The PDK used here is IHP SG13G2 with a modified .lib file: the timing, capacitance and power values were changed, while the .lef, .gds and wire RC files are unchanged. All results below are for the modified .lib, and differ from what the original PDK gives.

[src/rtl/simt_pkg.sv]
`default_nettype none
// ============================================================================
// Module  : simt_pkg
// Brief   : Shared types and constants for the SIMT warp dispatcher and ALU.
// Revision: 1.0 - initial release
// ============================================================================
package simt_pkg;

  localparam int DATA_W = 4;
  localparam int OP_W   = 3;

  typedef enum logic [1:0] {
    IDLE = 2'd0,
    EXEC = 2'd1,
    DONE = 2'd2
  } state_t;

  localparam logic [OP_W-1:0] OP_ADD = 3'b000;
  localparam logic [OP_W-1:0] OP_SUB = 3'b001;
  localparam logic [OP_W-1:0] OP_AND = 3'b010;
  localparam logic [OP_W-1:0] OP_OR  = 3'b011;
  localparam logic [OP_W-1:0] OP_XOR = 3'b100;
  localparam logic [OP_W-1:0] OP_SHL = 3'b101;
  localparam logic [OP_W-1:0] OP_SHR = 3'b110;
  localparam logic [OP_W-1:0] OP_PSB = 3'b111;

  // Pass counter width; a single-pass configuration still needs one bit.
  function automatic int pass_w(input int passes);
    return (passes > 1) ? $clog2(passes) : 1;
  endfunction

endpackage
`default_nettype wire

[src/rtl/alu_4bit.sv]
`default_nettype none
// ============================================================================
// Module  : alu_4bit
// Brief   : Combinational 4-bit ALU; results wrap modulo 16, zero flag on
//           an all-zero result.
// Revision: 1.0 - initial release
// ============================================================================
module alu_4bit
  import simt_pkg::*;
(
  input  logic [OP_W-1:0]   opcode,
  input  logic [DATA_W-1:0] a,
  input  logic [DATA_W-1:0] b,
  output logic [DATA_W-1:0] result,
  output logic              zero
);

  // Opcode decode; carry and borrow are discarded by the 4-bit result width.
  always_comb begin
    result = '0;
    case (opcode)
      OP_ADD:  result = a + b;
      OP_SUB:  result = a - b;
      OP_AND:  result = a & b;
      OP_OR:   result = a | b;
      OP_XOR:  result = a ^ b;
      OP_SHL:  result = {a[DATA_W-2:0], 1'b0};
      OP_SHR:  result = {1'b0, a[DATA_W-1:1]};
      default: result = b;
    endcase
    zero = (result == '0);
  end

endmodule
`default_nettype wire

[src/rtl/simt_warp_dispatch.sv]
`default_nettype none
// ============================================================================
// Module  : simt_warp_dispatch
// Brief   : Accepts one warp instruction, time-multiplexes its lanes onto
//           ALUS alu_4bit instances (one lane group per cycle) and returns
//           the collected per-lane results through a valid/ready handshake.
// Revision: 1.0 - initial release
// ============================================================================
module simt_warp_dispatch
  import simt_pkg::*;
#(
  parameter int LANES = 8,
  parameter int ALUS  = 2
) (
  input  logic                    clk,
  input  logic                    rst,
  input  logic                    in_valid,
  output logic                    in_ready,
  input  logic [OP_W-1:0]         in_opcode,
  input  logic [DATA_W*LANES-1:0] in_a,
  input  logic [DATA_W*LANES-1:0] in_b,
  input  logic [LANES-1:0]        in_mask,
  output logic                    out_valid,
  input  logic                    out_ready,
  output logic [DATA_W*LANES-1:0] out_result,
  output logic [LANES-1:0]        out_zero,
  output logic [LANES-1:0]        out_mask,
  output logic                    busy
);

  // LANES must be a multiple of ALUS; every pass covers one full lane group.
  localparam int PASSES = LANES / ALUS;
  localparam int PASS_W = pass_w(PASSES);
  localparam int WARP_W = DATA_W * LANES;
  localparam int GRP_W  = DATA_W * ALUS;

  state_t              r_state;
  state_t              w_next;
  logic [PASS_W-1:0]   r_pass;
  logic [OP_W-1:0]     r_opcode;
  logic [WARP_W-1:0]   r_a;
  logic [WARP_W-1:0]   r_b;
  logic [LANES-1:0]    r_mask;
  logic [WARP_W-1:0]   r_result;
  logic [LANES-1:0]    r_zero;

  logic                w_accept;
  logic                w_last;
  logic [GRP_W-1:0]    w_grp_a;
  logic [GRP_W-1:0]    w_grp_b;
  logic [ALUS-1:0]     w_grp_mask;
  logic [GRP_W-1:0]    w_alu_res;
  logic [ALUS-1:0]     w_alu_zero;
  logic [GRP_W-1:0]    w_cap_res;
  logic [ALUS-1:0]     w_cap_zero;

  assign w_accept   = in_valid & in_ready;
  assign w_last     = (r_pass == PASS_W'(PASSES - 1));
  assign out_result = r_result;
  assign out_zero   = r_zero;
  assign out_mask   = r_mask;

  // State register.
  always_ff @(posedge clk) begin
    if (rst) r_state <= IDLE;
    else     r_state <= w_next;
  end

  // Next-state logic; DONE can hand straight over to a new instruction.
  always_comb begin
    w_next = r_state;
    case (r_state)
      IDLE:    if (w_accept) w_next = EXEC;
      EXEC:    if (w_last) w_next = DONE;
      DONE:    if (out_ready) w_next = w_accept ? EXEC : IDLE;
      default: w_next = IDLE;
    endcase
  end

  // Handshake and status outputs; in_ready depends only on state and out_ready.
  always_comb begin
    in_ready  = (r_state == IDLE) || ((r_state == DONE) && out_ready);
    out_valid = (r_state == DONE);
    busy      = (r_state == EXEC);
  end

  // Select the operand and mask slices for the lane group of the current pass.
  always_comb begin
    w_grp_a    = r_a[GRP_W-1:0];
    w_grp_b    = r_b[GRP_W-1:0];
    w_grp_mask = r_mask[ALUS-1:0];
    for (int p = 1; p < PASSES; p++) begin
      if (r_pass == PASS_W'(p)) begin
        w_grp_a    = r_a[p*GRP_W +: GRP_W];
        w_grp_b    = r_b[p*GRP_W +: GRP_W];
        w_grp_mask = r_mask[p*ALUS +: ALUS];
      end
    end
  end

  generate
    for (genvar k = 0; k < ALUS; k++) begin : g_alu
      alu_4bit u_alu (
        .opcode (r_opcode),
        .a      (w_grp_a[k*DATA_W +: DATA_W]),
        .b      (w_grp_b[k*DATA_W +: DATA_W]),
        .result (w_alu_res[k*DATA_W +: DATA_W]),
        .zero   (w_alu_zero[k])
      );
      // Inactive lanes report result 0 and zero flag 0.
      assign w_cap_res[k*DATA_W +: DATA_W] = w_grp_mask[k] ? w_alu_res[k*DATA_W +: DATA_W]
                                                            : {DATA_W{1'b0}};
      assign w_cap_zero[k] = w_grp_mask[k] & w_alu_zero[k];
    end
  endgenerate

  // Instruction capture on accept, per-pass result collection in EXEC.
  always_ff @(posedge clk) begin
    if (rst) begin
      r_pass   <= '0;
      r_opcode <= '0;
      r_a      <= '0;
      r_b      <= '0;
      r_mask   <= '0;
      r_result <= '0;
      r_zero   <= '0;
    end else if (w_accept) begin
      r_pass   <= '0;
      r_opcode <= in_opcode;
      r_a      <= in_a;
      r_b      <= in_b;
      r_mask   <= in_mask;
      r_result <= '0;
      r_zero   <= '0;
    end else if (r_state == EXEC) begin
      for (int p = 0; p < PASSES; p++) begin
        if (r_pass == PASS_W'(p)) begin
          r_result[p*GRP_W +: GRP_W] <= w_cap_res;
          r_zero[p*ALUS +: ALUS]     <= w_cap_zero;
        end
      end
      r_pass <= w_last ? '0 : r_pass + PASS_W'(1);
    end
  end

endmodule
`default_nettype wire

[config.mk]
export PLATFORM = ihp-sg13g2
export DESIGN_NAME = simt_warp_dispatch
export DESIGN_NICKNAME = d
export VERILOG_FILES = /design/src/rtl/simt_pkg.sv /design/src/rtl/alu_4bit.sv /design/src/rtl/simt_warp_dispatch.sv
export SDC_FILE = /design/constraint.sdc
export NUM_CORES = 1
export LEC_CHECK = 0
export ABC_AREA = 1
export BUFFER_PORTS_ARGS = -buffer_cell sg13g2_buf_1
export CAP_MARGIN = 20
export CORE_MARGIN = 20
export CORE_UTILIZATION = 45
export CTS_CLUSTER_SIZE = 7
export DETAILED_ROUTE_END_ITERATION = 8
export GPL_TIMING_DRIVEN = 1
export LIB_FILES = /design/modified/sg13g2_stdcell_typ_1p20V_25C.lib
export PLACE_DENSITY_LB_ADDON = 0.05
export REMOVE_ABC_BUFFERS = 1
export SLEW_MARGIN = 20
export SYNTH_ARGS = -nofsm -noshare
export SYNTH_HDL_FRONTEND = slang
export SYNTH_SLANG_ARGS = --single-unit
[constraint.sdc]
create_clock -name clk -period 1.3 [get_ports clk]
set_input_delay 0 -clock clk [delete_from_list [all_inputs] [get_ports clk]]
set_output_delay 0 -clock clk [all_outputs]
set_load 0.03 [all_outputs]
[ihp-sg13g2_excerpts/config.mk]
# Excerpt of ihp-sg13g2/config.mk
# A value set with ?= is a default, which the design's own settings replace.
export DONT_USE_CELLS += \
sg13g2_lgcp_1 \
sg13g2_sighold \
sg13g2_slgcp_1 \
sg13g2_dfrbp_2
export MIN_ROUTING_LAYER    ?= Metal2
export MAX_ROUTING_LAYER    ?= Metal5
[ihp-sg13g2_excerpts/tech.lef]
# Excerpt of ihp-sg13g2/lef/sg13g2_tech.lef
LAYER Metal2
  TYPE ROUTING ;
  DIRECTION VERTICAL ;
  PITCH 0.48 ;
  WIDTH 0.20 ;
END Metal2
LAYER Metal3
  TYPE ROUTING ;
  DIRECTION HORIZONTAL ;
  PITCH 0.42 ;
  WIDTH 0.20 ;
END Metal3
LAYER Metal4
  TYPE ROUTING ;
  DIRECTION VERTICAL ;
  PITCH 0.48 ;
  WIDTH 0.20 ;
END Metal4
LAYER Metal5
  TYPE ROUTING ;
  DIRECTION HORIZONTAL ;
  PITCH 0.42 ;
  WIDTH 0.20 ;
END Metal5
# Excerpt of ihp-sg13g2/lef/sg13g2_stdcell.lef
SITE CoreSite
  CLASS CORE ;
  SIZE 0.48 BY 3.78 ;
END CoreSite
[ihp-sg13g2_excerpts/setRC.tcl]
# Excerpt of ihp-sg13g2/setRC.tcl
# kohm/um and pF/um, for estimates until the routed wires are extracted.
set_layer_rc -layer Metal2 -resistance 2.53519E-03 -capacitance 1.69121E-04
set_layer_rc -layer Metal3 -resistance 1.54329E-03 -capacitance 1.82832E-04
set_layer_rc -layer Metal4 -resistance 6.31424E-04 -capacitance 1.66454E-04
set_layer_rc -layer Metal5 -resistance 6.84051E-04 -capacitance 8.57431E-05
set_wire_rc -signal -resistance 2.07259E-03 -capacitance 1.73072E-04
set_wire_rc -clock -resistance 2.48603E-03 -capacitance 1.44812E-04
[ihp-sg13g2_excerpts/modified/cells.lib]
/* modified .lib: these are not the original PDK's values */
/* An excerpt, not the whole library; the values are the modified ones that the flow read. It holds,
   for a selection of cell families, the type with the most instances after synthesis of the first
   run. It also covers part of the worst setup path after synthesis of the first run. Delay tables
   are given for some arcs of that path, cut to the rows and columns near its slews and loads. The
   other tables are samples, cut to their first index points. Everything else is left out. */
/* /design/modified/sg13g2_stdcell_typ_1p20V_25C.lib (modified) */
library (sg13g2_stdcell_typ_1p20V_25C) {
  delay_model : table_lookup;
  capacitive_load_unit (1,pf);
  leakage_power_unit : "1pW";
  time_unit : "1ns";
  voltage_unit : "1V";
  nom_voltage : 1.2;
  power_lut_template (POWER_7x7ds1) {
    variable_1 : input_transition_time;
    variable_2 : total_output_net_capacitance;
  }
  lu_table_template (TIMING_DELAY_7x7ds1) {
    variable_1 : input_net_transition;
    variable_2 : total_output_net_capacitance;
  }
  power_lut_template (passive_POWER_7x1ds1) {
    variable_1 : input_transition_time;
  }
  cell (sg13g2_a21oi_1) {
    area : 9.072;
    cell_leakage_power : 111.043;
    pin (Y) {
      direction : "output";
      function : "!((A1*A2)+B1)";
      max_capacitance : 0.3;
      timing () {
        related_pin : "A1";
        timing_sense : negative_unate;
        timing_type : combinational;
        cell_rise (TIMING_DELAY_7x7ds1) {
          index_1 ("0.0186, 0.0966, 0.174");
          index_2 ("0.001, 0.0234, 0.039");
          values ( \
            "0.027677, 0.105435, 0.158554", \
            "0.0428622, 0.124586, 0.177955", \
            "0.0511746, 0.140687, 0.194735" \
          );
        }
      }
      internal_power () {
        related_pin : "B1";
        rise_power (POWER_7x7ds1) {
          index_1 ("0.0186, 0.0966, 0.174");
          index_2 ("0.001, 0.0234");
          values ( \
            "0.00246935, 0.00296204", \
            "0.0024039, 0.00268801", \
            "0.00257347, 0.00260372" \
          );
        }
      }
    }
    pin (A1) {
      direction : "input";
      capacitance : 0.0036167;
    }
    pin (A2) {
      direction : "input";
      capacitance : 0.00365939;
    }
    pin (B1) {
      direction : "input";
      capacitance : 0.00345395;
    }
  }
  cell (sg13g2_and2_1) {
    area : 9.072;
    cell_leakage_power : 167.884;
    pin (X) {
      direction : "output";
      function : "(A*B)";
      max_capacitance : 0.3;
      timing () {
        related_pin : "A";
        timing_sense : positive_unate;
        timing_type : combinational;
        cell_rise (TIMING_DELAY_7x7ds1) {
          index_1 ("0.0186, 0.0966");
          index_2 ("0.001, 0.0234, 0.039");
          values ( \
            "0.0397785, 0.0810492, 0.107271", \
            "0.0590923, 0.100947, 0.127123" \
          );
        }
      }
    }
    pin (A) {
      direction : "input";
      capacitance : 0.00294937;
    }
    pin (B) {
      direction : "input";
      capacitance : 0.0029419;
    }
  }
  cell (sg13g2_buf_1) {
    area : 7.2576;
    cell_leakage_power : 109.214;
    pin (X) {
      direction : "output";
      function : "A";
      max_capacitance : 0.3;
    }
    pin (A) {
      direction : "input";
      capacitance : 0.00294241;
    }
  }
  cell (sg13g2_buf_8) {
    area : 23.5872;
    pin (X) {
      direction : "output";
      function : "A";
      max_capacitance : 2.4;
      timing () {
        related_pin : "A";
        timing_sense : positive_unate;
        timing_type : combinational;
        cell_fall (TIMING_DELAY_7x7ds1) {
          index_1 ("0.0186, 0.0966");
          index_2 ("0.001, 0.1872");
          values ( \
            "0.0466502, 0.0951522", \
            "0.0741465, 0.123544" \
          );
        }
      }
    }
    pin (A) {
      direction : "input";
      capacitance : 0.0111355;
    }
  }
  cell (sg13g2_dfrbpq_1) {
    area : 48.9888;
    cell_leakage_power : 735.143;
    pin (Q) {
      direction : "output";
      function : "IQ";
      max_capacitance : 0.3;
      timing () {
        related_pin : "CLK";
        timing_sense : non_unate;
        timing_type : rising_edge;
        cell_rise (TIMING_DELAY_7x7ds1) {
          index_1 ("0.0186, 0.0966");
          index_2 ("0.001, 0.0234");
          values ( \
            "0.0844085, 0.11964", \
            "0.104697, 0.140239" \
          );
        }
      }
    }
    pin (CLK) {
      direction : "input";
      capacitance : 0.00285277;
      internal_power () {
        rise_power (passive_POWER_7x1ds1) {
          index_1 ("0.0186, 0.0966, 0.174");
          values ( \
            "0.013698, 0.013219, 0.0132518" \
          );
        }
      }
    }
    pin (D) {
      direction : "input";
      capacitance : 0.00146221;
    }
    pin (RESET_B) {
      direction : "input";
      capacitance : 0.00523926;
    }
    ff (IQ,IQN) {
      clear : "RESET_B'";
      clocked_on : "CLK";
      next_state : "D";
    }
  }
  cell (sg13g2_inv_1) {
    area : 5.4432;
    cell_leakage_power : 63.6332;
    pin (Y) {
      direction : "output";
      function : "!(A)";
      max_capacitance : 0.3;
    }
    pin (A) {
      direction : "input";
      capacitance : 0.00249468;
    }
  }
  cell (sg13g2_inv_8) {
    area : 18.144;
    pin (Y) {
      direction : "output";
      function : "!(A)";
      max_capacitance : 2.4;
      timing () {
        related_pin : "A";
        timing_sense : negative_unate;
        timing_type : combinational;
        cell_fall (TIMING_DELAY_7x7ds1) {
          index_1 ("0.0186, 0.0966");
          index_2 ("0.001, 0.1872, 0.312");
          values ( \
            "0.0135465, 0.0614672, 0.0910741", \
            "0.0264221, 0.100203, 0.132531" \
          );
        }
      }
    }
    pin (A) {
      direction : "input";
      capacitance : 0.0195321;
    }
  }
  cell (sg13g2_nand2_1) {
    area : 7.2576;
    cell_leakage_power : 86.9328;
    pin (Y) {
      direction : "output";
      function : "!(A*B)";
      max_capacitance : 0.3;
      timing () {
        related_pin : "A";
        timing_sense : negative_unate;
        timing_type : combinational;
        cell_rise (TIMING_DELAY_7x7ds1) {
          index_1 ("0.0186, 0.0966");
          index_2 ("0.001, 0.0234, 0.039");
          values ( \
            "0.0147667, 0.0564592, 0.0845624", \
            "0.0284086, 0.0841834, 0.113289" \
          );
        }
      }
    }
    pin (A) {
      direction : "input";
      capacitance : 0.00271277;
    }
    pin (B) {
      direction : "input";
      capacitance : 0.00279943;
    }
  }
  cell (sg13g2_nand2_2) {
    area : 10.8864;
    pin (Y) {
      direction : "output";
      function : "!(A*B)";
      max_capacitance : 0.6;
      timing () {
        related_pin : "A";
        timing_sense : negative_unate;
        timing_type : combinational;
        cell_rise (TIMING_DELAY_7x7ds1) {
          index_1 ("0.0186, 0.0966");
          index_2 ("0.001, 0.0468, 0.078");
          values ( \
            "0.0132891, 0.0563505, 0.0845429", \
            "0.0253317, 0.0840788, 0.11325" \
          );
        }
      }
    }
    pin (A) {
      direction : "input";
      capacitance : 0.00525612;
    }
    pin (B) {
      direction : "input";
      capacitance : 0.00537034;
    }
  }
  cell (sg13g2_nor2_1) {
    area : 7.2576;
    cell_leakage_power : 111.947;
    pin (Y) {
      direction : "output";
      function : "!(A+B)";
      max_capacitance : 0.3;
    }
    pin (A) {
      direction : "input";
      capacitance : 0.00307109;
    }
    pin (B) {
      direction : "input";
      capacitance : 0.00294825;
    }
  }
  cell (sg13g2_nor2_2) {
    area : 10.8864;
    pin (Y) {
      direction : "output";
      function : "!(A+B)";
      max_capacitance : 0.3;
      timing () {
        related_pin : "B";
        timing_sense : negative_unate;
        timing_type : combinational;
        cell_fall (TIMING_DELAY_7x7ds1) {
          index_1 ("0.0186, 0.0966, 0.174");
          index_2 ("0.001, 0.0234, 0.039");
          values ( \
            "0.0162008, 0.0390405, 0.053345", \
            "0.0316793, 0.0713808, 0.0897408", \
            "0.0398371, 0.0925485, 0.116033" \
          );
        }
      }
    }
    pin (A) {
      direction : "input";
      capacitance : 0.00586135;
    }
    pin (B) {
      direction : "input";
      capacitance : 0.00566036;
    }
  }
  cell (sg13g2_o21ai_1) {
    area : 9.072;
    cell_leakage_power : 127.906;
    pin (Y) {
      direction : "output";
      function : "!((A1+A2)*B1)";
      max_capacitance : 0.3;
      timing () {
        related_pin : "A1";
        timing_sense : negative_unate;
        timing_type : combinational;
        cell_rise (TIMING_DELAY_7x7ds1) {
          index_1 ("0.0186, 0.0966");
          index_2 ("0.001, 0.0234, 0.039");
          values ( \
            "0.0447838, 0.14983, 0.221759", \
            "0.0638834, 0.171541, 0.24366" \
          );
        }
      }
      internal_power () {
        related_pin : "B1";
        rise_power (POWER_7x7ds1) {
          index_1 ("0.0186, 0.0966");
          index_2 ("0.001, 0.0234, 0.039");
          values ( \
            "0.00139817, 0.00182217, 0.00181587", \
            "0.00127155, 0.00162731, 0.00165948" \
          );
        }
      }
    }
    pin (A1) {
      direction : "input";
      capacitance : 0.00354013;
    }
    pin (A2) {
      direction : "input";
      capacitance : 0.00350763;
    }
    pin (B1) {
      direction : "input";
      capacitance : 0.00337011;
    }
  }
  cell (sg13g2_or2_1) {
    area : 9.072;
    cell_leakage_power : 111.448;
    pin (X) {
      direction : "output";
      function : "(A+B)";
      max_capacitance : 0.3;
      timing () {
        related_pin : "A";
        timing_sense : positive_unate;
        timing_type : combinational;
        cell_rise (TIMING_DELAY_7x7ds1) {
          index_1 ("0.0186, 0.0966, 0.174");
          index_2 ("0.001, 0.0234, 0.039");
          values ( \
            "0.0343837, 0.074628, 0.101122", \
            "0.0570535, 0.0976171, 0.124144", \
            "0.0716732, 0.112767, 0.139268" \
          );
        }
      }
    }
    pin (A) {
      direction : "input";
      capacitance : 0.00274031;
    }
    pin (B) {
      direction : "input";
      capacitance : 0.0025498;
    }
  }
  cell (sg13g2_tiehi) {
    area : 7.2576;
    cell_leakage_power : 53.4208;
    pin (L_HI) {
      direction : "output";
      function : "1";
    }
  }
  cell (sg13g2_xnor2_1) {
    area : 14.5152;
    cell_leakage_power : 247.354;
    pin (Y) {
      direction : "output";
      function : "!(A^B)";
      max_capacitance : 0.3;
      timing () {
        related_pin : "A";
        timing_sense : non_unate;
        timing_type : combinational;
        cell_rise (TIMING_DELAY_7x7ds1) {
          index_1 ("0.0186, 0.0966, 0.174");
          index_2 ("0.001, 0.0234");
          values ( \
            "0.0348135, 0.119306", \
            "0.0524402, 0.139893", \
            "0.0633902, 0.157675" \
          );
        }
      }
    }
    pin (A) {
      direction : "input";
      capacitance : 0.0075332;
    }
    pin (B) {
      direction : "input";
      capacitance : 0.00681834;
    }
  }
}
# results with the modified .lib
# Cells and area after synthesis of the first run, for the excerpt's cell types

Cells by type:

| cell                          | count | area of all instances (sq um) |
|---|---|---|
| a21oi_1                       | 152   | 1378.9 |
| o21ai_1                       | 125   | 1134.0 |
| dfrbpq_1                      | 119   | 5829.7 |
| nand2_1                       | 106   | 769.3 |
| inv_1                         | 97    | 528.0 |
| buf_1                         | 39    | 283.0 |
| nor2_1                        | 19    | 137.9 |
| nand2_2                       | 15    | 163.3 |
| buf_8                         | 6     | 141.5 |
| nor2_2                        | 5     | 54.4 |
| xnor2_1                       | 3     | 43.5 |
| inv_8                         | 1     | 18.1 |
| and2_1                        | 1     | 9.1 |
| or2_1                         | 1     | 9.1 |
| tiehi                         | 1     | 7.3 |
| types not in the excerpt (16) | 101   | 1052.0 |
| all cells                     | 791   | 11559.2 |

# Cell delays on the worst setup path before layout of the first run

Ideal clock, no wire load.

Path type: reg-to-reg
Clock arrival at the launching flip-flop: 0.0000 ns

Arc by arc:

| cell     | timing arc | edges        | input transition (ns) | load capacitance (pF) | arc delay (ns) |
|---|---|---|---|---|---|
| dfrbpq_1 | CLK -> Q   | rise -> rise | 0.0000                | 0.0225                | 0.1134 |
| buf_16   | A -> X     | rise -> rise | 0.0539                | 0.0560                | 0.0622 |
| inv_8    | A -> Y     | rise -> fall | 0.0217                | 0.0165                | 0.0181 |
| nor2_2   | B -> Y     | fall -> rise | 0.0114                | 0.0113                | 0.0492 |
| buf_8    | A -> X     | rise -> rise | 0.0525                | 0.0327                | 0.0628 |
| nor2_2   | B -> Y     | rise -> fall | 0.0230                | 0.0216                | 0.0390 |
| buf_8    | A -> X     | fall -> fall | 0.0422                | 0.0326                | 0.0632 |
| nand2_1  | A -> Y     | fall -> rise | 0.0211                | 0.0027                | 0.0185 |
| nand3_1  | A -> Y     | rise -> fall | 0.0153                | 0.0052                | 0.0443 |
| nand2_2  | A -> Y     | fall -> rise | 0.0444                | 0.0189                | 0.0361 |
| inv_2    | A -> Y     | rise -> fall | 0.0347                | 0.0107                | 0.0285 |
| nand3_1  | A -> Y     | fall -> rise | 0.0213                | 0.0027                | 0.0204 |
| nand4_1  | A -> Y     | rise -> fall | 0.0249                | 0.0031                | 0.0495 |
| nor2_1   | A -> Y     | fall -> rise | 0.0479                | 0.0058                | 0.0654 |
| nand3b_1 | C -> Y     | rise -> fall | 0.0564                | 0.0031                | 0.0555 |
| nor2_1   | A -> Y     | fall -> rise | 0.0362                | 0.0027                | 0.0472 |
| nand3_1  | A -> Y     | rise -> fall | 0.0353                | 0.0146                | 0.0869 |
| a21oi_1  | A1 -> Y    | fall -> rise | 0.0934                | 0.0014                | 0.0439 |

Arrival: 0.9040 ns
Required time: 1.2364 ns
Slack: 0.3323 ns

# results with the modified .lib
==> results of run 1 <==
-- synthesized netlist by cell type --
master    number  area [µm²]
a21oi_1      152        1380
o21ai_1      125        1130
dfrbpq_1     119        5830
nand2_1      106         769
inv_1         97         528
nand3_1       47         426
buf_1         39         283
nor2_1        19         138
nand2_2       15         163
a22oi_1       10         108
nand2b_1       9        81.6
nor3_1         7        63.5
buf_8          6         142
inv_2          5        36.3
nor2_2         5        54.4
a21oi_2        4        58.1
a221oi_1       4        58.1
buf_4          3        43.5
xnor2_1        3        43.5
inv_4          2        21.8
nand2b_2       2        29.0
nand3b_1       2        25.4
nand4_1        2        21.8
and2_1         1        9.07
buf_16         1        45.4
buf_2          1        9.07
inv_8          1        18.1
nor2b_1        1        9.07
or2_1          1        9.07
tiehi          1        7.26
xor2_1         1        14.5
-- area by class of cell --
type	instances	area share (%)
clock buffer	58	9.63
inverter	105	3.71
multi-input combinational	516	28.2
sequential	119	35.8
tie	119	5.30
timing repair buffer	285	17.4
-- power breakdown --
part           switching (mW)  total (mW)  internal (mW)
Sequential             0.0795        6.57           6.49
Clock                    1.64        4.58           2.94
Combinational           0.725        1.11          0.386
-- placed cells by master, fill, tap and decap left out, types with 15 or more instances in the layout --
master | netlist | routed
nand3_1 | 47 | 47
buf_1 | 39 | 203
nor2_1 | 19 | 19
nand2_1 | 106 | 106
o21ai_1 | 125 | 125
a21oi_1 | 152 | 152
inv_1 | 97 | 97
dfrbpq_1 | 119 | 119
buf_8 | 6 | 34
tiehi | 1 | 119
buf_16 | 1 | 16
nand2_2 | 15 | 15
dlygate4sd3_1 | 0 | 80
-- worst reg2reg max path, stage by stage (launching register included) --
cell and delay (ns):
dfrbpq_1 0.15, inv_8 0.04, nor2_2 0.06, buf_1 0.15, buf_1 0.11, a21oi_1 0.05, a22oi_1 0.12, nand2_1 0.08
nand2_1 0.04, xor2_1 0.07, nand3_1 0.06, nand3_1 0.04, nand3_1 0.05, buf_4 0.07, a21oi_1 0.03
-- logic make-up after synthesis --
group                  count (synthesis)  share of synthesized area [%]
XOR/XNOR                               4                          0.502
flip-flops                           119                           50.4
AO/OA/AOI/OAI                        295                           23.7
buffers and inverters                155                           9.75
AND/OR/NAND/NOR                      217                           15.6
other                                  1                         0.0628
-- metrics by stage --
stage                     hold slack (ns)  area [µm²]  power, mW
after global placement              0.109       13400       7.57
final                              0.0501       16300       12.3
after floorplan                    0.0288       11900       7.25
after CTS                          0.0316       16300       12.3
after global routing               0.0642       16300       12.7
after detailed placement            0.109       13400       7.58
-- sequential cells by signal, indices dropped and copies added (netlist names) --
signal / count
out_mask: 8
out_result: 32
out_zero: 8
r_a: 32
r_b: 32
r_opcode: 3
r_pass: 2
r_state: 2
-- layer usage --
| metal | part of all wire [%] | up-vias |
|---|---|---|
| Metal1 | - | 3441 |
| Metal2 | 55 | 2791 |
| Metal3 | 44 | 93 |
| Metal4 | 1.7 | 2 |
| Metal5 | 0.0038 | - |
-- timing repair --
item / 4_1_cts / 5_1_grt
endpoints found under the setup margin: 0 / 4
gates resized for setup: 0 / 0
setup buffers: 0 / 1
endpoints found under the hold margin: 80 / 0
hold buffers: 80 / 0
-- worst paths after layout --
| check | end |
|---|---|
| worst max-delay path | out_zero[5]$_SDFFE_PP0P_ |
| worst max register to register | out_zero[5]$_SDFFE_PP0P_ |
| worst min-delay path | r_b[15]$_SDFFE_PP0P_ |
| worst min register to register | r_b[26]$_SDFFE_PP0P_ |
==> results.sh, run 1 <==
export IMPL_slowest_stage="dfrbpq_1"
export IMPL_tightestPinTransition_ns=0.443
export IMPL_final_cells=1202
export IMPL_dp_hpwl_mm=20.4
export IMPL_drv_fanout=1
export IMPL_slew_headroom_pct=82.3
export IMPL_drtAntennaViolNets=0
export IMPL_cp_required_ns=1.52
export IMPL_routedWlPerCell_um=22.2
export IMPL_grt_max_degree=17
export IMPL_dr_wl_metal3_mm=11.6
export IMPL_fmax_ghz=0.852
export IMPL_die_h_um=200
export IMPL_path_depth=14
export IMPL_overflow=0
export IMPL_clk_latency_ns=0.29
export IMPL_yosysUniqueCellTypes=31
export IMPL_worst_clock_skew_ns=0.00661
export IMPL_clk_pin_slew_ns=0.02
export IMPL_p_leak_nw=640
export IMPL_crit_family="buffers and inverters"
export IMPL_crit_type="flop to flop"
export IMPL_fillerInstances=1253
export IMPL_min_from="in_valid"
export IMPL_top_usage_layer="Metal2"
export IMPL_finalCritPeriodShare_pct=90.3
export IMPL_vdd_drop_max_mv=25.0
export IMPL_use_metal3_pct=14.3
export IMPL_gp_congestion=0.548
export IMPL_critPathMostFrequentCell="nand3_1"
export IMPL_metal4_length_um=442
export IMPL_arrival_ns=1.40
export IMPL_final_core_util_pct=65.8
export IMPL_area_delta_synth_final_pct=41.0
export IMPL_diodes=0
export IMPL_report_final_slew_viol_count=0
export IMPL_grt_pass1_wl_mm=41.8
export IMPL_vias=6327
export IMPL_hold_path_class="primary input to flop"
export IMPL_whs_path_depth=4
export IMPL_rsz0062_at_grt="no"
export IMPL_seq_area_um2=5830
export IMPL_num_rows=41
export IMPL_core_um2=24800
export IMPL_die_area_um2=40100
export IMPL_netlist_instances=791
export IMPL_numCtsBuffers=49
export IMPL_drt_total_wl_mm=26.7
export IMPL_pre_cts_ws_ns=0.114
export IMPL_drc=0
export IMPL_multi_input_area_um2=4600
export IMPL_start_kind="flop"
export IMPL_grt_util_metal2_pct=23.0
export IMPL_crit_fanout=7
export IMPL_period_needed_ns=1.17
export IMPL_worstSetupEndpointType="flop"
export IMPL_use_metal4_pct=0
export IMPL_drt_pass1_iter_count=6
export IMPL_num_tap_cells=0
export IMPL_clock_path_buffers=3
export IMPL_final_hold_viol_count=0
export IMPL_cp_startpoint="r_pass[1]$_SDFFE_PP0P_"
export IMPL_cts_tree="built"
export IMPL_nNetsFinal=1274
export IMPL_routed_via_density=5.26
export IMPL_syn_area_per_cell_um2=14.6
export IMPL_grt_pass1_vias=6597
export IMPL_antenna_found_initial=0
export IMPL_drt_iter0_drc=273
export IMPL_path_cells="inv_8, nor2_2, buf_1, buf_1, a21oi_1, a22oi_1, nand2_1, nand2_1, xor2_1, nand3_1, nand3_1, nand3_1, buf_4, a21oi_1"
export IMPL_slowest_delay_ns=0.15
export IMPL_timing_rr_start="r_pass[1]$_SDFFE_PP0P_"
export IMPL_place_inst=1063
export IMPL_synth_seq_area_share_pct=50.4
export IMPL_outcome="finished, violations left"
export IMPL_synth_seq_cells=119
export IMPL_drv_cap=0
export IMPL_violations="max-fanout violations"
export IMPL_fin_ws_ns=0.127
export IMPL_ys_warn_count=1
export IMPL_r2r_cells=14
export IMPL_path_buf_inv=4
export IMPL_r2r_slack_ns=0.13
export IMPL_p_per_area_nw_per_um2=752
export IMPL_htreeDepth=5
export IMPL_die_w_um=200
export IMPL_setup_tns_final_ns=0
export IMPL_track_usage_pct=9.08
export IMPL_drive_above_1_share_pct=7.82
export IMPL_netlist_area_um2=11600
export IMPL_start_util_pct=46.7
export IMPL_portBuffers=129
export IMPL_metal2_length_mm=14.6
export IMPL_ioPinCount=130
export IMPL_setup_viol_count_final=0
export IMPL_cts_root_buf="buf_8"
export IMPL_clock_sinks=119
Power figures use the tool's default switching activity.
==> inputs of run 2 (changes only) <==
--- a/config.mk
+++ b/config.mk
@@ -6,12 +6,12 @@
 export NUM_CORES = 1
 export LEC_CHECK = 0
 export ABC_AREA = 1
-export BUFFER_PORTS_ARGS = -buffer_cell sg13g2_buf_1
 export CAP_MARGIN = 20
 export CORE_MARGIN = 20
 export CORE_UTILIZATION = 45
 export CTS_CLUSTER_SIZE = 7
 export DETAILED_ROUTE_END_ITERATION = 8
+export DONT_BUFFER_PORTS = 1
 export GPL_TIMING_DRIVEN = 1
 export LIB_FILES = /design/modified/sg13g2_stdcell_typ_1p20V_25C.lib
 export PLACE_DENSITY_LB_ADDON = 0.05
@@ -19,4 +19,5 @@
 export SLEW_MARGIN = 20
 export SYNTH_ARGS = -nofsm -noshare
 export SYNTH_HDL_FRONTEND = slang
+export SYNTH_HIERARCHICAL = 1
 export SYNTH_SLANG_ARGS = --single-unit
# results with the modified .lib
==> run 2 against run 1 <==
  * Via count decreased by 4.0%
  * Final area decreased by 4.1%
  * Non-clock buffer count decreased by 121
  * Sequential share of layout area increased by 1.6 points
  * Power increased by 0.14%
  * Synthesized cell count decreased by 0.25%
  * Largest cell class unchanged
  * Setup slack got worse by 0.0081 ns
  * Utilization decreased by 5.0 points
  * Register-to-register slack about the same
  * The run still ends with max-fanout violations unresolved
  * Combinational power about the same
  * Clock skew decreased by 0.0020 ns
  * Largest power group unchanged
==> results.sh, run 2 <==
export IMPL_core_um2=25700
export IMPL_portBuffers=0
export IMPL_clk_pin_slew_ns=0.02
export IMPL_die_w_um=202
export IMPL_numCtsBuffers=49
export IMPL_num_tap_cells=0
export IMPL_arrival_ns=1.41
export IMPL_drt_pass1_iter_count=4
export IMPL_drv_cap=0
export IMPL_clk_latency_ns=0.29
export IMPL_pre_cts_ws_ns=-0.00420
export IMPL_worstSetupEndpointType="flop"
export IMPL_vias=6074
export IMPL_clock_sinks=119
export IMPL_start_util_pct=46.0
export IMPL_ys_flop_type="dfrbpq_1"
export IMPL_synth_mux_area_share_pct=0
export IMPL_die_h_um=202
export IMPL_synth_area_leaders="dfrbpq_1 (49%), a21oi_1 (10%), o21ai_1 (8.8%)"
export IMPL_cts_root_buf="buf_8"
export IMPL_grt_max_degree=17
export IMPL_drv_fanout=1
export IMPL_tightestPinTransition_ns=0.231
export IMPL_final_core_util_pct=60.9
export IMPL_finalCritPeriodShare_pct=90.9
export IMPL_clock_path_buffers=3
export IMPL_synth_seq_cells=119
export IMPL_p_per_area_nw_per_um2=785
export IMPL_routedWlPerCell_um=24.1
export IMPL_outcome="finished, violations left"
export IMPL_synthSimpleGateAreaFrac_pct=15.3
export IMPL_overflow=0
export IMPL_ys_warn_count=5
export IMPL_dp_hpwl_mm=20.0
export IMPL_drive_above_1_share_pct=11.0
export IMPL_fmax_ghz=0.846
export IMPL_gp_congestion=0.564
export IMPL_hold_path_class="primary input to flop"
export IMPL_synth_xor_area_share_pct=0.368
export IMPL_fin_ws_ns=0.119
export IMPL_drt_total_wl_mm=26.1
export IMPL_final_cell_mix="a21oi_1 (134), tiehi (119), dfrbpq_1 (118)"
export IMPL_synth_comb_area_leader="compound AO/OA/AOI/OAI gates"
export IMPL_vdd_drop_max_mv=10.8
export IMPL_start_kind="flop"
export IMPL_violations="max-fanout violations"
export IMPL_synth_top_cell_area_share_pct=49.3
export IMPL_report_final_slew_viol_count=0
export IMPL_p_leak_nw=722
export IMPL_seq_area_um2=5830
export IMPL_nNetsFinal=1153
export IMPL_synth_compound_area_share_pct=23.6
export IMPL_placed_cell_area_um2=12700
export IMPL_fillerInstances=1348
export IMPL_cp_required_ns=1.53
export IMPL_final_area_um2=15600
export IMPL_drc=0
export IMPL_synth_seq_area_share_pct=49.3
export IMPL_crit_fanout=5
export IMPL_final_hold_viol_count=0
export IMPL_post_synth_top_count_cell="a21oi_1"
export IMPL_grt_pass1_wl_mm=40.6
export IMPL_final_common_cell="a21oi_1"
export IMPL_area_delta_synth_final_pct=32.2
export IMPL_synth_top_area_cell="dfrbpq_1"
export IMPL_antenna_found_initial=0
export IMPL_netlist_instances=789
export IMPL_diodes=0
export IMPL_htreeDepth=5
export IMPL_die_area_um2=40800
export IMPL_ioPinCount=130
export IMPL_synth_common_cells="a21oi_1 (135), dfrbpq_1 (119), o21ai_1 (115)"
export IMPL_slew_headroom_pct=90.8
export IMPL_drt_iter0_drc=232
export IMPL_routed_via_density=5.62
export IMPL_num_rows=42
export IMPL_cts_tree="built"
export IMPL_drtAntennaViolNets=0
export IMPL_period_needed_ns=1.18
export IMPL_syn_area_per_cell_um2=15.0
export IMPL_netlist_area_um2=11800
export IMPL_track_usage_pct=8.55
export IMPL_worst_clock_skew_ns=0.00464
export IMPL_setup_viol_count_final=0
export IMPL_multi_input_area_um2=4650
export IMPL_crit_type="flop to flop"
export IMPL_rsz0062_at_grt="no"
export IMPL_yosysUniqueCellTypes=29
export IMPL_grt_pass1_vias=6200
[run 2: cell types whose count changed in the layout (fill, tap and decap cells not counted), moves of 3 or more]
cell      delta
buf_1      -126
nand2_1     -30
nand4_1     +20
a21oi_1     -18
nor2_1      +11
a21oi_2     +10
a221oi_1    +10
o21ai_1     -10
inv_1        +7
nand2_2      +7
nand2b_1     -5
nor3_1       -5
inv_2        +3
[run 2: repair_timing]
| item | 4_1_cts | 5_1_grt |
|---|---|---|
| setup endpoints to repair | 0 | 22 |
| hold endpoints to repair | 105 | 0 |
| gates resized for setup | 0 | 9 |
| hold buffers | 82 | 0 |
| setup buffers | 0 | 1 |
[run 2: per-stage QoR]
| stage | TNS [ns] | instances | hold slack (ns) | total power, mW |
|---|---|---|---|---|
| final | 0 | 1081 | 0.0611 | 12.3 |
| after global routing | 0 | 1081 | 0.0360 | 12.7 |
| after global placement | 0 | 940 | 0.0320 | 7.56 |
| after detailed placement | -0.00741 | 940 | 0.0324 | 7.59 |
| after CTS | 0 | 1080 | 0.0250 | 12.3 |
| after floorplan | -61.22 | 859 | 0.0288 | 7.31 |
[run 2: report_power, final]
group,internal (mW),total [mW],switching (mW)
logic,0.380,1.08,0.695
clock network,2.94,4.57,1.63
registers,6.49,6.63,0.143
[run 2: worst paths after layout]
check	startpoint	end	slack [ns]	cells past startpoint
worst max-delay path	r_pass[0]$_SDFFE_PP0P_	out_zero[4]$_SDFFE_PP0P_	0.12	18
worst min-delay path	in_a[15]	r_a[15]$_SDFFE_PP0P_	0.06	3
worst max register to register	r_pass[0]$_SDFFE_PP0P_	out_zero[4]$_SDFFE_PP0P_	0.12	18
worst min register to register	r_a[26]$_SDFFE_PP0P_	r_a[26]$_SDFFE_PP0P_	0.16	2
[run 2: worst max-delay path, stage by stage, from the launching register on]
cell	delay, ns
dfrbpq_2	0.11
buf_2	0.08
buf_2	0.08
a221oi_1	0.11
a21oi_2	0.06
inv_1	0.07
nand2_1	0.07
nand3_1	0.05
nand2_1	0.04
nand2_1	0.03
nand2_2	0.03
inv_1	0.03
a21oi_1	0.04
a21oi_1	0.06
nand2b_1	0.05
nor2_2	0.05
nand3_1	0.05
buf_4	0.07
a21oi_1	0.03
[run 2: cell type report]
cell class | instances | share of cell area (%)
inverter | 119 | 4.62
timing repair buffer | 164 | 12.7
clock buffer | 58 | 10.0
tie | 119 | 5.53
sequential | 119 | 37.3
multi-input combinational | 502 | 29.8
[run 2: logic make-up (layout without fill, tap and decap cells)]
family,count (synthesis),in the layout
AO/OA/AOI/OAI,289,289
AND/OR/NAND/NOR,210,210
other,1,119
buffers and inverters,167,341
flip-flops,119,119
XOR/XNOR,3,3
[run 2: routing by layer]
layer	routed length (µm)	part of all wire [%]	track usage (%)	vias to the layer above
Metal2	12900	49	20.1	2719
Metal3	12600	48	14.6	124
Metal5	0	0	0	-
Metal1	-	-	-	3231
Metal4	640	2.5	0	0
==> inputs of run 3 (changes only) <==
==> constraint.sdc (replaced) <==
create_clock -name clk -period 1.5 [get_ports clk]
set_input_delay 0 -clock clk [delete_from_list [all_inputs] [get_ports clk]]
set_output_delay 0 -clock clk [all_outputs]
set_load 0.03 [all_outputs]
# results with the modified .lib
==> run 3 against run 2 <==
  * The flow still finishes with violations (max-fanout violations)
  * Register-to-register slack gained 0.04 ns
  * Wire length shrank 0.63%
  * Clock skew up 0.0022 ns
  * Clock power shrank 13%
  * Die area did not move
  * Non-clock buffer count shrank 18
  * Power shrank 13%
  * Combinational power decreased by 16%
  * Critical path depth grew 1
  * Count of clock-buffer cells in the layout is the same
  * Flip-flop and latch count is the same
  * Critical path type unchanged
==> results.sh, run 3 (synthesis gave the netlist of run 2 again) <==
export IMPL_slowest_stage="dfrbpq_1"
export IMPL_combPwrFrac_pct=8.5
export IMPL_drt_pass1_iter_count=4
export IMPL_clk_latency_ns=0.29
export IMPL_die_area_um2=40800
export IMPL_routed_via_density=5.60
export IMPL_rsz0062_at_grt="no"
export IMPL_die_h_um=202
export IMPL_numCtsBuffers=49
export IMPL_grt_pass1_vias=6069
export IMPL_crit_type="flop to flop"
export IMPL_start_kind="flop"
export IMPL_drive_above_1_share_pct=10.1
export IMPL_nNetsFinal=1135
export IMPL_ioPinCount=130
export IMPL_p_per_area_nw_per_um2=690
export IMPL_multi_input_area_um2=4640
export IMPL_final_cell_mix="a21oi_1 (135), dfrbpq_1 (119), tiehi (119)"
export IMPL_violations="max-fanout violations"
export IMPL_diodes=0
export IMPL_routedWlPerCell_um=24.4
export IMPL_fmax_ghz=0.744
export IMPL_r2r_slack_ns=0.16
export IMPL_area_delta_synth_final_pct=30.4
export IMPL_crit_fanout=8
export IMPL_cp_required_ns=1.73
export IMPL_clock_sinks=119
export IMPL_cts_tree="built"
export IMPL_final_hold_viol_count=0
export IMPL_hold_path_class="primary input to flop"
export IMPL_drv_cap=0
export IMPL_switching_share_pct=20.2
export IMPL_critPathMostFrequentCell="nand2_1"
export IMPL_finalCritPeriodShare_pct=89.6
export IMPL_drc=0
export IMPL_internal_power_mw=8.48
export IMPL_period_needed_ns=1.34
export IMPL_clk_pin_slew_ns=0.02
export IMPL_core_um2=25700
export IMPL_place_inst=925
export IMPL_slowest_delay_ns=0.17
export IMPL_num_rows=42
export IMPL_gp_congestion=0.560
export IMPL_worstSetupEndpointType="flop"
export IMPL_report_final_slew_viol_count=0
export IMPL_clock_path_buffers=3
export IMPL_worst_clock_skew_ns=0.00687
export IMPL_vias=5951
export IMPL_tightestPinTransition_ns=0.271
export IMPL_clkPwrFrac_pct=37.4
export IMPL_arrival_ns=1.57
export IMPL_die_w_um=202
export IMPL_drt_total_wl_mm=25.9
export IMPL_grt_max_degree=17
export IMPL_timing_rr_start="r_pass[0]$_SDFFE_PP0P_"
export IMPL_grt_pass1_wl_mm=40.4
export IMPL_final_common_cell="a21oi_1"
export IMPL_vdd_drop_max_mv=15.2
export IMPL_track_usage_pct=8.50
export IMPL_p_leak_nw=724
export IMPL_drtAntennaViolNets=0
export IMPL_drv_fanout=1
export IMPL_antenna_found_initial=0
export IMPL_outcome="finished, violations left"
export IMPL_drt_iter0_drc=205
export IMPL_portBuffers=0
export IMPL_switchingPower_mw=2.15
export IMPL_worstReg2RegEnd="out_zero[1]$_SDFFE_PP0P_"
export IMPL_path_depth=19
export IMPL_htreeDepth=5
export IMPL_cts_root_buf="buf_8"
export IMPL_start_util_pct=46.0
export IMPL_dp_hpwl_mm=20.1
export IMPL_path_cells="nand2_2, inv_2, buf_2, a221oi_1, a21oi_2, inv_1, nand2_1, nand2_1, nand2_1, nand2_1, nand2_1, nand2_2, inv_1, a21oi_1, a21oi_1, nand2b_1, nor2_2, nand3_1, a21oi_1"
export IMPL_overflow=0
export IMPL_slew_headroom_pct=89.2
export IMPL_fillerInstances=1401
export IMPL_setup_viol_count_final=0
export IMPL_final_core_util_pct=60.0
export IMPL_crit_family="simple AND/OR/NAND/NOR gates"
export IMPL_cp_startpoint="r_pass[0]$_SDFFE_PP0P_"
export IMPL_seq_area_um2=5830
export IMPL_finalHoldWorstSlack_ns=0.0581
export IMPL_min_from="in_valid"
export IMPL_seqPwrFrac_pct=54.1
export IMPL_endpoint="out_zero[1]$_SDFFE_PP0P_"
export IMPL_final_cells=1063
export IMPL_path_buf_inv=4
export IMPL_num_tap_cells=0
export IMPL_r2r_cells=19
run 3: cell types whose count changed in the layout (fill, tap and decap cells not counted), sizes merged:
cell         before  now
dlygate4sd3      82   80
buf             140  124
run 3: how the worst min path moves through the flow:
stage	to	slack [ns]	cells past startpoint
6_report	r_a[21]$_SDFFE_PP0P_	0.06	3
3_5_place_dp	r_state[1]$_SDFFE_PP0P_	0.03	1
2_1_floorplan	r_state[0]$_SDFFE_PP0P_	0.03	1
4_1_cts	out_mask[2]$_SDFFE_PP0P_	0.03	3
5_1_grt	r_a[30]$_SDFFE_PP0P_	0.04	3
3_3_place_gp	r_state[1]$_SDFFE_PP0P_	0.03	1
run 3: metal layers:
metal | vias to the layer above | global-route usage [%] | wire (µm)
Metal3 | 99 | 14.2 | 12200
Metal1 | 3200 | - | -
Metal5 | - | 0 | 0
Metal2 | 2652 | 20.4 | 13200
Metal4 | 0 | 0.0646 | 439
run 3: layout make-up:
class                   count  share of cell area, %
clock buffers              58                   10.2
flip-flops and latches    119                   37.8
inverters                 119                   4.65
tie cells                 119                   5.60
multi-input cells         502                   30.1
repair buffers            146                   11.6
run 3: worst reg2reg max path: cells and delay by family, from the launching register on:
family | cells | stage delay, ns
simple gates | 10 | 0.53
compound gates | 5 | 0.26
buf+inv | 4 | 0.34
flops | 1 | 0.17
run 3: power groups by stage:
| stage | Sequential, mW | Clock [mW] | Combinational, mW |
|---|---|---|---|
| after CTS | 5.75 | 4.02 | 0.899 |
| after detailed placement | 5.78 | 0 | 0.786 |
| after global placement | 5.78 | 0 | 0.755 |
| after global routing | 5.77 | 4.20 | 1.03 |
| after floorplan | 5.75 | 0 | 0.586 |
| final | 5.75 | 3.97 | 0.908 |
run 3: what timing repair did:
action                                 in CTS  in global routing
setup buffers                               0                  0
hold buffers                               80                  0
endpoints found under the hold margin     104                  0
setup endpoints to repair                   0                  3
gates resized for setup                     0                  3
run 3: per-stage QoR:
stage                     setup TNS [ns]  instance area, µm²  setup slack (ns)  power [mW]
after floorplan                   -43.62               12100            -0.662        6.34
after global placement                 0               12500             0.179        6.54
after detailed placement               0               12500             0.118        6.57
after CTS                              0               15400             0.138        10.7
after global routing                   0               15400            0.0138        11.0
final                                  0               15400             0.157        10.6
